$ cat src/rtl/axi2apb_pkg.sv
// Shared definitions for the AXI-to-APB bridge: FSM state encoding, command
// payload field offsets and response layout.
package axi2apb_pkg;

    typedef enum logic [1:0] {
        IDLE   = 2'd0,
        SETUP  = 2'd1,
        ACCESS = 2'd2,
        RESP   = 2'd3
    } apb_state_e;

    // Command payload is {id, addr, data} with data in the LSBs.
    localparam int DATA_LSB = 0;
    localparam int ERR_BIT  = 0;

    function automatic int addr_lsb(input int data_w);
        return DATA_LSB + data_w;
    endfunction

    function automatic int id_lsb(input int addr_w, input int data_w);
        return DATA_LSB + data_w + addr_w;
    endfunction

    function automatic int rsp_w(input int id_num);
        return id_num + 1;
    endfunction

    // Offsets for the default bridge configuration (ID 4, ADDR 12, DATA 32).
    localparam int ADDR_LSB = addr_lsb(32);
    localparam int ID_LSB   = id_lsb(12, 32);
    localparam int RSP_W    = rsp_w(4);

endpackage

$ cat src/rtl/apb_wait_timer.sv
// Saturating ACCESS wait-state counter; flags expiry on the TIMEOUT-th
// cycle without PREADY. TIMEOUT=0 never expires.
module apb_wait_timer #(
    parameter int TIMEOUT = 16
) (
    input  logic clk,
    input  logic rst_n,
    input  logic clr_i,
    input  logic inc_i,
    output logic expired_o
);

    localparam int CNT_W = (TIMEOUT > 0) ? $clog2(TIMEOUT + 1) : 1;
    localparam int LIMIT = (TIMEOUT > 0) ? TIMEOUT - 1 : 0;

    logic [CNT_W-1:0] cnt_q;
    logic [CNT_W-1:0] cnt_d;

    always_comb begin
        cnt_d = cnt_q;
        if (clr_i) begin
            cnt_d = '0;
        end else if (inc_i && (cnt_q != CNT_W'(LIMIT))) begin
            cnt_d = cnt_q + 1'b1;
        end
    end

    always_ff @(posedge clk or negedge rst_n) begin
        if (!rst_n) begin
            cnt_q <= '0;
        end else begin
            cnt_q <= cnt_d;
        end
    end

    assign expired_o = (TIMEOUT != 0) && (cnt_q == CNT_W'(LIMIT));

endmodule

$ cat src/rtl/apb_master_intf.sv
// APB3 write requester: pops {id, addr, data} commands, runs SETUP/ACCESS
// with a wait-state timeout, and returns {id, err} on a valid/ready channel.
module apb_master_intf
    import axi2apb_pkg::*;
#(
    parameter int ID_NUM  = 4,
    parameter int ADDR_W  = 12,
    parameter int DATA_W  = 32,
    parameter int TIMEOUT = 16
) (
    input  logic                        ACLK_i,
    input  logic                        ARESETn_i,
    input  logic                        fifo_rvld_i,
    output logic                        fifo_rrdy_o,
    input  logic [ID_NUM+ADDR_W+DATA_W-1:0] fifo_rpayload_i,
    output logic                        PSEL_o,
    output logic                        PENABLE_o,
    output logic                        PWRITE_o,
    output logic [ADDR_W-1:0]           PADDR_o,
    output logic [DATA_W-1:0]           PWDATA_o,
    input  logic                        PREADY_i,
    input  logic                        PSLVERR_i,
    output logic                        rsp_vld_o,
    input  logic                        rsp_rdy_i,
    output logic [ID_NUM:0]             rsp_payload_o
);

    localparam int A_LSB     = addr_lsb(DATA_W);
    localparam int I_LSB     = id_lsb(ADDR_W, DATA_W);
    localparam int R_W       = rsp_w(ID_NUM);
    localparam int BYTE_BITS = $clog2(DATA_W / 8);
    localparam logic [ADDR_W-1:0] ALIGN_MASK = ~ADDR_W'((1 << BYTE_BITS) - 1);

    apb_state_e        state_q, state_d;
    logic [ID_NUM-1:0] id_q, id_d;
    logic [ADDR_W-1:0] paddr_q, paddr_d;
    logic [DATA_W-1:0] pwdata_q, pwdata_d;
    logic              psel_q, psel_d;
    logic              penable_q, penable_d;
    logic              pwrite_q, pwrite_d;
    logic              rsp_vld_q, rsp_vld_d;
    logic [R_W-1:0]    rsp_payload_q, rsp_payload_d;
    logic              pop;
    logic              timer_clr;
    logic              timer_inc;
    logic              timer_expired;

    // Gated by reset so the FIFO is never popped while the bridge is held in reset.
    assign fifo_rrdy_o = ARESETn_i & ((state_q == IDLE) | ((state_q == RESP) & rsp_rdy_i));
    assign pop         = fifo_rvld_i & fifo_rrdy_o;

    apb_wait_timer #(
        .TIMEOUT (TIMEOUT)
    ) u_wait_timer (
        .clk       (ACLK_i),
        .rst_n     (ARESETn_i),
        .clr_i     (timer_clr),
        .inc_i     (timer_inc),
        .expired_o (timer_expired)
    );

    always_comb begin
        state_d       = state_q;
        id_d          = id_q;
        paddr_d       = paddr_q;
        pwdata_d      = pwdata_q;
        rsp_payload_d = rsp_payload_q;
        timer_clr     = 1'b0;
        timer_inc     = 1'b0;

        case (state_q)
            IDLE: begin
                if (pop) state_d = SETUP;
            end
            SETUP: begin
                timer_clr = 1'b1;
                state_d   = ACCESS;
            end
            ACCESS: begin
                // A real PREADY beats a timeout firing in the same cycle.
                if (PREADY_i) begin
                    state_d       = RESP;
                    rsp_payload_d = {id_q, PSLVERR_i};
                end else if (timer_expired) begin
                    state_d       = RESP;
                    rsp_payload_d = {id_q, 1'b1};
                end else begin
                    timer_inc = 1'b1;
                end
            end
            RESP: begin
                if (rsp_rdy_i) state_d = fifo_rvld_i ? SETUP : IDLE;
            end
            default: state_d = IDLE;
        endcase

        if (pop) begin
            id_d     = fifo_rpayload_i[I_LSB +: ID_NUM];
            paddr_d  = fifo_rpayload_i[A_LSB +: ADDR_W] & ALIGN_MASK;
            pwdata_d = fifo_rpayload_i[DATA_LSB +: DATA_W];
        end

        // Outputs are registered from the next state so they line up with it.
        psel_d    = (state_d == SETUP) || (state_d == ACCESS);
        penable_d = (state_d == ACCESS);
        pwrite_d  = psel_d;
        rsp_vld_d = (state_d == RESP);
    end

    always_ff @(posedge ACLK_i or negedge ARESETn_i) begin
        if (!ARESETn_i) begin
            state_q <= IDLE;
        end else begin
            state_q <= state_d;
        end
    end

    always_ff @(posedge ACLK_i or negedge ARESETn_i) begin
        if (!ARESETn_i) begin
            id_q          <= '0;
            paddr_q       <= '0;
            pwdata_q      <= '0;
            psel_q        <= 1'b0;
            penable_q     <= 1'b0;
            pwrite_q      <= 1'b0;
            rsp_vld_q     <= 1'b0;
            rsp_payload_q <= '0;
        end else begin
            id_q          <= id_d;
            paddr_q       <= paddr_d;
            pwdata_q      <= pwdata_d;
            psel_q        <= psel_d;
            penable_q     <= penable_d;
            pwrite_q      <= pwrite_d;
            rsp_vld_q     <= rsp_vld_d;
            rsp_payload_q <= rsp_payload_d;
        end
    end

    assign PSEL_o        = psel_q;
    assign PENABLE_o     = penable_q;
    assign PWRITE_o      = pwrite_q;
    assign PADDR_o       = paddr_q;
    assign PWDATA_o      = pwdata_q;
    assign rsp_vld_o     = rsp_vld_q;
    assign rsp_payload_o = rsp_payload_q;

endmodule

$ cat config.mk
export PLATFORM = ihp-sg13g2
export DESIGN_NAME = apb_master_intf
export DESIGN_NICKNAME = d
export VERILOG_FILES = /design/src/rtl/axi2apb_pkg.sv /design/src/rtl/apb_wait_timer.sv /design/src/rtl/apb_master_intf.sv
export SDC_FILE = /design/constraint.sdc
export NUM_CORES = 1
export LEC_CHECK = 0
export BUFFER_PORTS_ARGS = -buffer_cell sg13g2_buf_2
export CORE_ASPECT_RATIO = 0.75
export CORE_MARGIN = 22
export CORE_UTILIZATION = 50
export CTS_BUF_LIST = sg13g2_buf_8 sg13g2_buf_16
export CTS_CLUSTER_SIZE = 8
export DETAILED_ROUTE_END_ITERATION = 10
export MAX_ROUTING_LAYER = Metal4
export PLACE_DENSITY = 0.92
export SKIP_CTS_REPAIR_TIMING = 1
export SYNTH_ARGS = -nofsm -noshare
export SYNTH_HDL_FRONTEND = slang
export SYNTH_SLANG_ARGS = --single-unit
$ cat constraint.sdc
create_clock -name ACLK_i -period 1.5 [get_ports ACLK_i]
set_input_delay 0.075 -clock ACLK_i [delete_from_list [all_inputs] [get_ports ACLK_i]]
set_output_delay 0.075 -clock ACLK_i [all_outputs]
set_load 0.02 [all_outputs]
==> results.toml, run 1 <==
[drt]
drc_errors = 0
finalWirelength_um = 10900
detail-route-antenna-nets = 0
drt_iter0_drc = 87
vias = 1899
drt_pass1_iterations = 4
wire_per_inst_um = 31.2
vias_per_cell = 5.43

[min_path]
hold_depth = 2
hold_class = "input pin to flop"
hold_path_startpoint = "fifo_rpayload_i[35]"
hold-path-endpoint = "PADDR_o[3]"

[placed_design]
dpl.hpwl_um = 7590
io_buffer_count = 103
placed_area_mm2 = 0.00544
gp_congestion = 0.743

[synth]
netlist_instances = 169
synth.area.mux_share_pct = 20.0
synth_comb_area_leader = "multiplexers"
yosys.area_share.xor_xnor_pct = 0
syn_area_per_cell_um2 = 27.2
yosys_warnings = 1
synth-seq-cells = 61
synth_area_mm2 = 0.00460
yosysSeqAreaShare_pct = 65.0
synth_compound_area_share_pct = 3.83
yosysUniqueCellTypes = 26
yosys.area_share.simple_pct = 5.33

[floorplan]
dieArea_mm2 = 0.0197
n_tap_cell = 0
initial_core_util_pct = 52.5
die_w_um = 155
rows = 21
die-height_um = 127
design.core.area_mm2 = 0.00876
num_io_pins = 108

[timing]
finalSetupViolCount = 0
tns_ns = 0
fin_skew_ns = 0.00269
grt_setup_unrepaired = "no"
hold_viol = 0
finalCriticalPeriod_ns = 1.29
slew_viol_final = 0
fanout_violations = 1
slew_headroom_pct = 84.5
period_share_pct = 86.0
worst_pin_slew_ns = 0.390
fmax_mhz = 775

[setup_path]
r2r_slack_ns = 0.21
criticalPathCategory = "flop to flop"
reg2reg_from = "state_q[1]"
cp-end-kind = "flop"
reg2reg_to = "PWDATA_o[1]"
cp_data_required_time_ns = 1.67
critical_path_peak_fanout = 8
ff2ff_path_depth = 6
critPathLaunchType = "flop"
critPathArrivalTime_ns = 1.46

[final_layout]
antenna_cells = 0
utilization_pct = 79.4
fillers = 280
multiInputGateArea_mm2 = 0.00134
final_common_cell = "buf_2"
ff_latch_area_mm2 = 0.00299
drive_gt1_share_pct = 36.9
area_delta_synth_final_pct = 51.4
layout_common_cells = "buf_2, dfrbpq_1, dlygate4sd3_1, mux2_1, buf_1"
nNetsFinal = 403
design_area_mm2 = 0.00696

[clock_network]
root_buffer = "buf_8"
htree_levels = 4
cts_tree = "done"
numCtsBuffers = 17
clock_sinks = 61
clk_latency_ns = 0.29
clkTransAtPathRegs_ns = 0.03
clockBufferDepth = 2

[global_routing]
track_usage_pct = 9.53
first_global_vias = 1976
gr-total-overflow = 0
grt_pass1_wl_um = 14400
grt_antenna_before_repair = 0
grt_max_degree = 17

[run_status]
failed_checks = "fanout limit"
status = "complete, but fails checks"

[power]
static-leakage-power_nw = 197
power.density_mw_per_mm2 = 1100
finalPower_mw = 7.68
max-vdd-ir-drop_uv = 26300

[job]
maxCapViolations = 0
[Yosys cell counts]
cell	n	area (µm²)
mux2_2	6	120
nor2b_1	3	27.2
nand4_1	2	21.8
nor2_2	1	10.9
nand2_2	1	10.9
a21o_1	3	38.1
a21oi_1	4	36.3
mux2_1	44	798
buf_4	1	14.5
inv_1	4	21.8
a22oi_1	3	32.5
a221oi_1	1	14.5
buf_1	3	21.8
buf_16	4	181
nor2_1	3	21.8
nand2_1	4	29.0
tielo	1	7.26
buf_8	1	23.6
o21ai_1	6	54.4
dfrbpq_1	61	2990
nor3_1	1	9.07
nand2b_2	1	14.5
and2_1	2	18.1
nand3_1	2	18.1
nand2b_1	4	36.3
or2_1	3	27.2
[worst max-delay path by stage]
stage	depth (start not counted)	end	from
floorplan	6	PADDR_o[10]	state_q[1]
global placement	6	PWDATA_o[3]	state_q[1]
detailed placement	6	PWDATA_o[1]	state_q[1]
CTS	6	PWDATA_o[1]	state_q[1]
global route	6	PADDR_o[8]	state_q[1]
finish	6	PWDATA_o[1]	state_q[1]
[final cells by class]
cell class | count | area share [%]
Clock inverter | 3 | 0.235
Clock buffer | 17 | 10.8
Timing Repair Buffer | 169 | 26.3
Inverter | 4 | 0.313
Sequential cell | 61 | 42.9
Tie cell | 2 | 0.209
Multi-Input combinational cell | 94 | 19.2
[where the power goes]
group | switching (mW) | internal, mW
sequential | 0.312 | 3.28
combinational | 0.942 | 0.969
clock | 0.578 | 1.60
[cells by family after synthesis]
logic type | after synthesis
buf+inv | 13
simple gates | 27
flops | 61
other cells | 1
compound gates | 17
mux | 50
[critical path, cell delays in order (launching register included)]
cell and delay [ns]:
dfrbpq_1 0.25, nand2b_2 0.14, o21ai_1 0.09, nand2_2 0.06, buf_1 0.17, buf_1 0.24, mux2_2 0.23
[flip-flops by register name (all words and copies together) (netlist names)]
register,cells
rsp_payload_o,5
state_q,2
u_wait_timer.cnt_q,5
PWRITE_o,1
PADDR_o,10
PENABLE_o,1
rsp_vld_o,1
PWDATA_o,32
id_q,4
[layer usage]
metal	routed length, µm	GRT usage [%]
Metal2	6220	16.3
Metal3	4630	11.6
Metal4	64	0
Metal5	0	-
[per-stage QoR]
step                hold WS [ns]  std cells  setup slack [ns]
floorplan                  0.172        170             0.372
global placement           0.267        284             0.246
detailed placement         0.268        284             0.215
CTS                      -0.0298        304             0.203
global route            0.000984        350             0.112
finish                    0.0188        350             0.210
(Power assumes the default switching activity.)
==> inputs of run 2 (changes only) <==
--- a/config.mk
+++ b/config.mk
@@ -9,8 +9,8 @@
 export CORE_ASPECT_RATIO = 0.75
 export CORE_MARGIN = 22
 export CORE_UTILIZATION = 50
-export CTS_BUF_LIST = sg13g2_buf_8 sg13g2_buf_16
-export CTS_CLUSTER_SIZE = 8
+export CTS_BUF_LIST = sg13g2_buf_2 sg13g2_buf_4 sg13g2_buf_8
+export CTS_CLUSTER_SIZE = 5
 export DETAILED_ROUTE_END_ITERATION = 10
 export MAX_ROUTING_LAYER = Metal4
 export PLACE_DENSITY = 0.92
==> results.toml, run 2 (synthesis results as in run 1) <==
[floorplan]
initial_core_util_pct = 52.5
design.core.area_mm2 = 0.00876
rows = 21
num_io_pins = 108
dieArea_mm2 = 0.0197
die-height_um = 127
n_tap_cell = 0
die_w_um = 155

[setup_path]
criticalPathCategory = "flop to flop"
cp_data_required_time_ns = 1.71
ff2ff_path_depth = 6
critPathArrivalTime_ns = 1.49
reg2reg_to = "PWDATA_o[1]"
critPathLaunchType = "flop"
cp-startpoint = "state_q[1]"
critical_path_peak_fanout = 8
reg2reg_from = "state_q[1]"
cp-end-kind = "flop"
r2r_slack_ns = 0.21

[drt]
drt-metal2-wl_um = 6030
drt_iter0_drc = 87
drt_pass1_iterations = 4
metal4WireLength_um = 15
wire_per_inst_um = 30.3
vias = 1915
drc_errors = 0
metal3WireLength_um = 4650
detail-route-antenna-nets = 0
vias_per_cell = 5.42
finalWirelength_um = 10700

[timing]
slew_headroom_pct = 84.1
fanout_violations = 1
setup_slack_ns = 0.212
finalCriticalPeriod_ns = 1.29
grt_setup_unrepaired = "no"
finalSetupViolCount = 0
fmax_mhz = 777
tns_ns = 0
worst_pin_slew_ns = 0.399
hold_viol = 0
holdWs_ns = 0.0156
period_share_pct = 85.8
slew_viol_final = 0
fin_skew_ns = 0.00599

[min_path]
hold_class = "input pin to flop"
hold_path_startpoint = "rsp_rdy_i"
hold_depth = 3
hold-path-endpoint = "state_q[1]"

[job]
maxCapViolations = 0

[final_layout]
largest_reg_flops = 32
utilization_pct = 75.9
antenna_cells = 0
final_cells = 353
nNetsFinal = 406
final_common_cell = "buf_2"
area_delta_synth_final_pct = 44.7
layout_common_cells = "buf_2, dfrbpq_1, dlygate4sd3_1, mux2_1, buf_1"
drive_gt1_share_pct = 36.5
design_area_mm2 = 0.00665
fillers = 314

[run_status]
status = "complete, but fails checks"
failed_checks = "fanout limit"

[global_routing]
grt_pass1_wl_um = 13900
first_global_vias = 1962
track_usage_pct = 9.28
grt_antenna_before_repair = 0
gr-total-overflow = 0
grt_max_degree = 17

[placed_design]
post-place-ws_ns = 0.215
gp_congestion = 0.743
placed_area_mm2 = 0.00544
dp.cells = 284
io_buffer_count = 103
dpl.hpwl_um = 7590

[power]
max-vdd-ir-drop_uv = 21800
power.density_mw_per_mm2 = 1010
static-leakage-power_nw = 205
finalPower_mw = 6.75

[clock_network]
htree_levels = 4
root_buffer = "buf_4"
clock_sinks = 61
numCtsBuffers = 17
clockBufferDepth = 2
clkTransAtPathRegs_ns = 0.03
clk_latency_ns = 0.33
cts_tree = "done"
## run 2: cell types whose count changed in the layout (fill, tap and decap cells not counted), sizes merged
cell / delta
dlygate4sd3: +3
## run 2: how the worst max path moves through the flow
stage / cells past startpoint / slack [ns] / endpoint
6_report: 6 / 0.21 / PWDATA_o[1]
5_1_grt: 6 / 0.12 / PWDATA_o[1]
4_1_cts: 6 / 0.21 / PWDATA_o[1]
3_5_place_dp: 6 / 0.22 / PWDATA_o[1]
3_3_place_gp: 6 / 0.25 / PWDATA_o[3]
2_1_floorplan: 6 / 0.37 / PADDR_o[10]
## run 2: where the power goes
group          internal, mW  total (mW)  switching (mW)
clock network         0.807        1.25           0.442
registers              3.28        3.58           0.298
logic                 0.974        1.92           0.946
total                  5.06        6.75            1.69
## run 2: metal layers
layer / part of all wire (%) / GRT usage (%) / vias to the layer above
Metal5: 0 / - / -
Metal4: 0.14 / 0 / 0
Metal3: 43 / 11.1 / 7
Metal2: 56 / 16.2 / 899
Metal1: - / - / 1009
## run 2: worst max-delay path: stages (launching register included)
cell and delay (ns):
dfrbpq_1 0.25, nand2b_2 0.14, o21ai_1 0.09, nand2_2 0.05, buf_1 0.17, buf_1 0.24, mux2_2 0.23
## run 2: final cells by class
class                   instances  area (µm²)  share of cell area, %
clock buffers                  17         392                   5.89
multi-input cells              94        1340                   20.1
repair buffers                172        1880                   28.3
inverters                       4        21.8                  0.327
clock inverters                 3        16.3                  0.245
flip-flops and latches         61        2990                   44.9
tie cells                       2        14.5                  0.218
